`src/rtl/uart_frame_sender.sv`:
```
// uart_frame_sender: serialises a 64-byte frame as 8N1 UART characters,
// byte 0 first, with no idle time between characters.
//
// Handshake: a frame is accepted on any rising clk edge where
// frame_valid && frame_ready. frame_ready is high only while the FSM is IDLE.
// frame_valid is ignored at all other times. The frame is copied into an
// internal register on acceptance, so frame_cube_flat may change afterwards.
module uart_frame_sender #(
  parameter int CLKS_PER_BIT = 868
) (
  input  logic         clk,
  input  logic         rst,
  input  logic [511:0] frame_cube_flat,
  input  logic         frame_valid,
  output logic         frame_ready,
  output logic         tx,
  output logic         frame_done,
  output logic         busy,
  output logic [1:0]   dbg_state
);

  typedef enum logic [1:0] {
    IDLE  = 2'd0,
    START = 2'd1,
    DATA  = 2'd2,
    STOP  = 2'd3
  } state_t;

  localparam logic [15:0] BAUD_LAST = 16'(CLKS_PER_BIT - 1);

  state_t         state_q, state_d;
  logic [511:0]   frame_q, frame_d;
  logic [5:0]     byte_idx_q, byte_idx_d;
  logic [2:0]     bit_idx_q, bit_idx_d;
  logic [15:0]    baud_cnt_q, baud_cnt_d;
  logic           tx_q, tx_d;
  logic           done_q, done_d;

  logic           bit_end;
  logic [7:0]     cur_byte;

  // Last cycle of the current bit time; every bit lasts BAUD_LAST+1 cycles.
  assign bit_end  = (baud_cnt_q == BAUD_LAST);
  // Byte currently on the line, selected by the byte index.
  assign cur_byte = frame_q[{byte_idx_q, 3'b000} +: 8];

  assign frame_ready = (state_q == IDLE);
  assign busy        = ~frame_ready;
  assign tx          = tx_q;
  assign frame_done  = done_q;
  assign dbg_state   = state_q;

  // Next-state and next-output logic. tx_d is the level the line will carry
  // during the bit that begins after the coming edge, so tx is registered.
  always_comb begin
    state_d    = state_q;
    frame_d    = frame_q;
    byte_idx_d = byte_idx_q;
    bit_idx_d  = bit_idx_q;
    tx_d       = tx_q;
    done_d     = 1'b0;
    baud_cnt_d = bit_end ? 16'd0 : baud_cnt_q + 16'd1;

    case (state_q)
      IDLE: begin
        baud_cnt_d = 16'd0;
        tx_d       = 1'b1;
        if (frame_valid) begin
          frame_d    = frame_cube_flat;
          state_d    = START;
          byte_idx_d = 6'd0;
          bit_idx_d  = 3'd0;
          tx_d       = 1'b0;
        end
      end
      START: begin
        if (bit_end) begin
          state_d   = DATA;
          bit_idx_d = 3'd0;
          tx_d      = cur_byte[0];
        end
      end
      DATA: begin
        if (bit_end) begin
          if (bit_idx_q == 3'd7) begin
            state_d = STOP;
            tx_d    = 1'b1;
          end else begin
            bit_idx_d = bit_idx_q + 3'd1;
            tx_d      = cur_byte[bit_idx_q + 3'd1];
          end
        end
      end
      STOP: begin
        if (bit_end) begin
          if (byte_idx_q == 6'd63) begin
            // Last character done: the frame ends here instead of wrapping.
            state_d    = IDLE;
            byte_idx_d = 6'd0;
            tx_d       = 1'b1;
            done_d     = 1'b1;
          end else begin
            state_d    = START;
            byte_idx_d = byte_idx_q + 6'd1;
            tx_d       = 1'b0;
          end
        end
      end
      default: begin
        state_d = IDLE;
        tx_d    = 1'b1;
      end
    endcase
  end

  // State, counters and registered outputs. Reset aborts any frame in flight.
  always_ff @(posedge clk or posedge rst) begin
    if (rst) begin
      state_q    <= IDLE;
      frame_q    <= '0;
      byte_idx_q <= 6'd0;
      bit_idx_q  <= 3'd0;
      baud_cnt_q <= 16'd0;
      tx_q       <= 1'b1;
      done_q     <= 1'b0;
    end else begin
      state_q    <= state_d;
      frame_q    <= frame_d;
      byte_idx_q <= byte_idx_d;
      bit_idx_q  <= bit_idx_d;
      baud_cnt_q <= baud_cnt_d;
      tx_q       <= tx_d;
      done_q     <= done_d;
    end
  end

endmodule
```
`config.mk`:
```
export PLATFORM = ihp-sg13g2
export DESIGN_NAME = uart_frame_sender
export DESIGN_NICKNAME = d
export VERILOG_FILES = /design/src/rtl/uart_frame_sender.sv
export SDC_FILE = /design/constraint.sdc
export NUM_CORES = 2
export LEC_CHECK = 0
export BUFFER_PORTS_ARGS = -buffer_cell sg13g2_buf_2
export CAP_MARGIN = 25
export CORE_AREA = 20 20 307 310
export CTS_CLUSTER_SIZE = 6
export DETAILED_ROUTE_END_ITERATION = 10
export DIE_AREA = 0 0 327 330
export PLACE_DENSITY = 0.88
export SLEW_MARGIN = 0
export SYNTH_ARGS = -nofsm -noshare
export SYNTH_HDL_FRONTEND = slang
export SYNTH_SLANG_ARGS = --single-unit
```
`constraint.sdc`:
```
create_clock -name clk -period 15.4 [get_ports clk]
set_input_delay 3.08 -clock clk [delete_from_list [all_inputs] [get_ports clk]]
set_output_delay 3.08 -clock clk [all_outputs]
set_load 0.02 [all_outputs]
```
# == Word-level counts from Yosys, hierarchy flattened ==
# Cells that the tools add are included.
# Widths: inputs -> output; s select.
# word_totals
register_bits,541
input_bits,515
output_inout_bits,6
# op_classes
mux,29
n_reduce_logical,8
n_lt_le_gt_ge,1
eq_ne,12
addsub,3
bitwise,1
shifts,1
# ops
op,count
$shiftx 512x10->8,1
$mux 16,2
$mux 6,3
$add 16x1->16 const B,1
$eq 16x10->1 const B,1
$mux 3,4
$ne 2x2->1 const B,6
$pmux 6 s2,1
$mux 1,10
$mux 2,5
$reduce_and 5->1,2
$pmux 3 s3,1
$pmux 2 s4,1
$add 6x1->6 const B,1
$eq 6x6->1 const B,1
$reduce_and 3->1,2
$eq 2x2->1 const B,2
$lt 3x4->1 const B,1
$pmux 1 s4,1
$add 3x1->3 const B,1
$bmux 1 s3,1
$eq 3x3->1 const B,1
$reduce_bool 3->1,1
$eq 2x1->1 const B,1
other kinds (4),4

# == Longest topological paths before layout ==
# depth
word_depth,6
mapped_depth,11
depth_no_buf,8

# == Worst setup path after synthesis ==
# OpenSTA, ideal clock, no wires.
# synth_path
path_kind,register -> output
startpoint,"reg state_q[1], in the netlist dbg_state[1]"
endpoint,out frame_ready
path_stages_with_launch,6
arrival_ps,782
path_slack_ps,11538
required_time_ps,12320
cell_sequence,dfrbpq_1 -> buf_8 -> inv_2 -> nand2_2 -> inv_2 -> buf_1
# synth_between
elab_chain_len,1
# synth_lines
item,line,source
from (decl),31,"state_t state_q, state_d;"
from (signal assigned),127,state_q <= state_d;
$logic_not 2->1,47,assign frame_ready = (state_q == IDLE);
to (decl),15,"output logic frame_ready,"
# Every way passes these cells.

# == Final worst setup path ==
# layout_path
startpoint,in frame_valid
endpoint,reg frame_q[368]
# layout_between
elab_chain_len,1
# layout_lines
item,line,source
from (decl),14,"input logic frame_valid,"
$reduce_and 2->1 (no line),n/a,
to (signal assigned),128,frame_q <= frame_d;
to (decl),32,"logic [511:0] frame_q, frame_d;"
# Every way passes these cells.
# A chain may end at the register's enable or synchronous reset.

==> results.cfg <==
[placed_design]
dpl-instance-area_um2 = 50400
place_congestion = 0.615
dp_hpwl_mm = 87.9
portBuffers = 520
dpl.cell_count = 2259

[finish]
antenna_cells = 0
fin_area_um2 = 55600
nFillCells = 3267
nets = 2884
area_growth_pct = 21.9
instances_no_fill = 2374
drive_gt1_share_pct = 27.1

[critical_path]
slowest_delay_ns = 0.26
crit_path_start_kind = input pin
worstPathArrival_ns = 5.30
crit_fanout = 8
cp-startpoint = frame_valid
critPathBufInv = 9
end_kind = register
crit_path_cell_trace = buf_2 -> and2_1 -> buf_1 -> buf_1 -> buf_1 -> buf_1 -> buf_1 -> buf_1 -> buf_1 -> buf_1 -> mux2_1
rrSetupSlack_ns = 12.42
rr_startpoint = dbg_state[1]$_DFFE_PP0P_
crit_type = input pin to register
crit_top_cell = buf_1
r2r-end = frame_q[368]$_DFFE_PP0P_
required_ns = 15.63
r2r_cells = 14
slowest_stage = buf_1
cpLargestDelayFamily = buffers and inverters

[power]
powerDensity_nw_per_um2 = 101
p_clk_share_pct = 27.4
switching_share_pct = 19.5
cellLeakagePower_nw = 2210
switchingPower_mw = 1.09
intPower_mw = 4.50
combPwrFrac_pct = 17.8
pwr-share-seq_pct = 54.7
ir_drop_uv = 2410

[clock_network]
ctsHoldBuffers = 0
cts_root_buf = buf_16
cts_post_setup_buffers_inserted = 0
ctsHtreeMaxLevel = 4
clk_latency_ns = 0.35
clock_sinks = 541
post_cts_resized = 0
cts_tree = done
clock_path_buffers = 3
cts_inserted_buffers = 108
cts.reportedPaths.clkPinSlew_ns = 0.02

[min_path]
hold_end = frame_q[161]$_DFFE_PP0P_
hold_start = frame_q[161]$_DFFE_PP0P_
hold_class = register to register
whs_path_depth = 1

[route]
finalWirelength_mm = 110
ant_nets = 0
avgRoutedWirePerCell_um = 46.2
firstDrtPassIters = 5
drc_errors = 0
avgViaCountPerCell = 7.07
drt_iter0_markers = 982
vias = 16800

[synthesis]
yosysTopAreaCell = dfrbpq_1
synth_top_area_share_pct = 58.2
syn_inst = 1629
post_synth.cell_area_avg_um2 = 28.0
yosysMostFrequentCell = dfrbpq_1
netlist_top_cells_count = 541 x dfrbpq_1, 540 x mux2_1, 128 x mux4_1, 57 x buf_2, 44 x buf_4
yosysSeqAreaShare_pct = 58.2
ys_seq_elements = 541
synth.area.top_cells = dfrbpq_1 58%, mux2_1 22%, mux4_1 11%, buf_4 1.4%, buf_2 1.1%
yosysUniqueCellTypes = 36
yosys_most_used_dff = dfrbpq_1
yosysWarnings = 1
synth_nets = 2144
synth_area_um2 = 45600

[global_route]
grt_usage_pct = 13.0
busiest_layer = Metal2
grt_max_degree = 17
metal4_usage_pct = 0.199
gr-usage-metal2_pct = 31.3
grt_pass1_wl_mm = 156
grt_overflow = 0
first_global_vias = 18300
antenna_found_initial = 0
grt_use_metal3_pct = 21.3

[timing]
worstMarginPinSlew_ns = 0.535
hold_viol_final = 0
hold_ws_ns = 0.312
setup_violations = 0
fin_tns_setup_ns = 0
period_minus_slack_ns = 5.08
final_max_slew_viol_count = 0
finalClockSkew_ns = 0.0363
max_clock_freq_ghz = 0.197
fanout_violations = 1
fin_crit_sh_pct = 33.0
rsz0062_at_grt = no
max_slew_margin_pct = 78.6

[floorplan]
rows = 76
die_w_um = 327
start_util_pct = 55.3
ios = 521
nWellTaps = 0
fp.dieArea_um2 = 108000
core_um2 = 82300
die_y_um = 330

[run]
cap_violations = 0

[run_status]
violations = max-fanout violations
status = complete, but fails checks
[power groups by stage]
stage / Combinational (mW) / Sequential, mW / Clock (mW)
6_report: 0.997 / 3.06 / 1.53
5_1_grt: 1.06 / 3.11 / 1.59
4_1_cts: 0.997 / 3.06 / 1.53
3_5_place_dp: 0.980 / 3.06 / 0
3_3_place_gp: 0.953 / 3.04 / 0
2_1_floorplan: 0.773 / 3.04 / 0
[kinds of logic (layout without fill, tap and decap cells)]
| logic type | Yosys count | in the layout | synth area share [%] |
|---|---|---|---|
| and+or+nand+nor | 178 | 178 | 3.51 |
| xor gates and xnor gates | 18 | 18 | 0.573 |
| buffers and inverters | 148 | 893 | 3.78 |
| AOI/OAI and AO/OA | 76 | 76 | 1.77 |
| DFF | 541 | 541 | 58.2 |
| muxes | 668 | 668 | 32.2 |
[routing by layer]
| metal | up-vias | wire length, µm |
|---|---|---|
| Metal5 | - | 187 |
| Metal4 | 17 | 2840 |
| Metal3 | 408 | 50000 |
| Metal2 | 8236 | 56600 |
| Metal1 | 8114 | - |
[state kept, by name, indices dropped and copies added, names as in the netlist]
name        cells
dbg_state       2
frame_q       512
frame_done      1
bit_idx_q       3
baud_cnt_q     16
byte_idx_q      6
tx              1
[layout by cell type (no fill, tap or decap), types with 2 or more instances in the layout]
cell      netlist  layout
nor2b_1        11      11
buf_1          17     243
inv_1          12      13
nand4_1        10      10
nor2_2          3       3
xnor2_1         8       8
a21oi_1        12      12
mux4_1        128     128
a221oi_1       12      12
nor3_1         17      17
dfrbpq_1      541     541
nand2_1        29      29
nand2b_1       16      16
o21ai_1        29      29
a21o_1          5       5
and3_1          2       2
nand3_1        16      16
nor4_1          8       8
or2_1           7       7
inv_2           3       3
xor2_1         10      10
mux2_1        540     540
buf_16          0     113
nor2_1         41      41
buf_2          57     520
and4_1          5       5
a22oi_1        18      18
and2_1          6       6
[area by class of cell]
class | count | area (µm²) | share of cell area [%]
inverter | 15 | 87.1 | 0.157
clock buffer | 113 | 5130 | 9.23
timing repair buffer | 763 | 6480 | 11.7
multi-input combinational | 940 | 17300 | 31.2
sequential | 541 | 26500 | 47.7
clock inverter | 2 | 16.3 | 0.0294
[worst max path at each step]
stage / endpoint / cells after the start
global placement: frame_q[326]$_DFFE_PP0P_ / 11
finish: frame_q[368]$_DFFE_PP0P_ / 11
CTS: frame_q[358]$_DFFE_PP0P_ / 11
floorplan: baud_cnt_q[0]$_DFF_PP0_ / 1
global route: frame_q[431]$_DFFE_PP0P_ / 11
detailed placement: frame_q[358]$_DFFE_PP0P_ / 11
[metrics by stage]
| stage | util, % | worst slack (ns) | power (mW) |
|---|---|---|---|
| 2_1_floorplan | - | 3.03 | 3.81 |
| 3_3_place_gp | 61.2 | 10.12 | 3.99 |
| 3_5_place_dp | 61.2 | 10.01 | 4.04 |
| 4_1_cts | 67.5 | 10.37 | 5.59 |
| 5_1_grt | 67.5 | 10.24 | 5.76 |
| 6_report | 67.5 | 10.32 | 5.59 |
No activity file was read; power rests on OpenSTA's default activity.
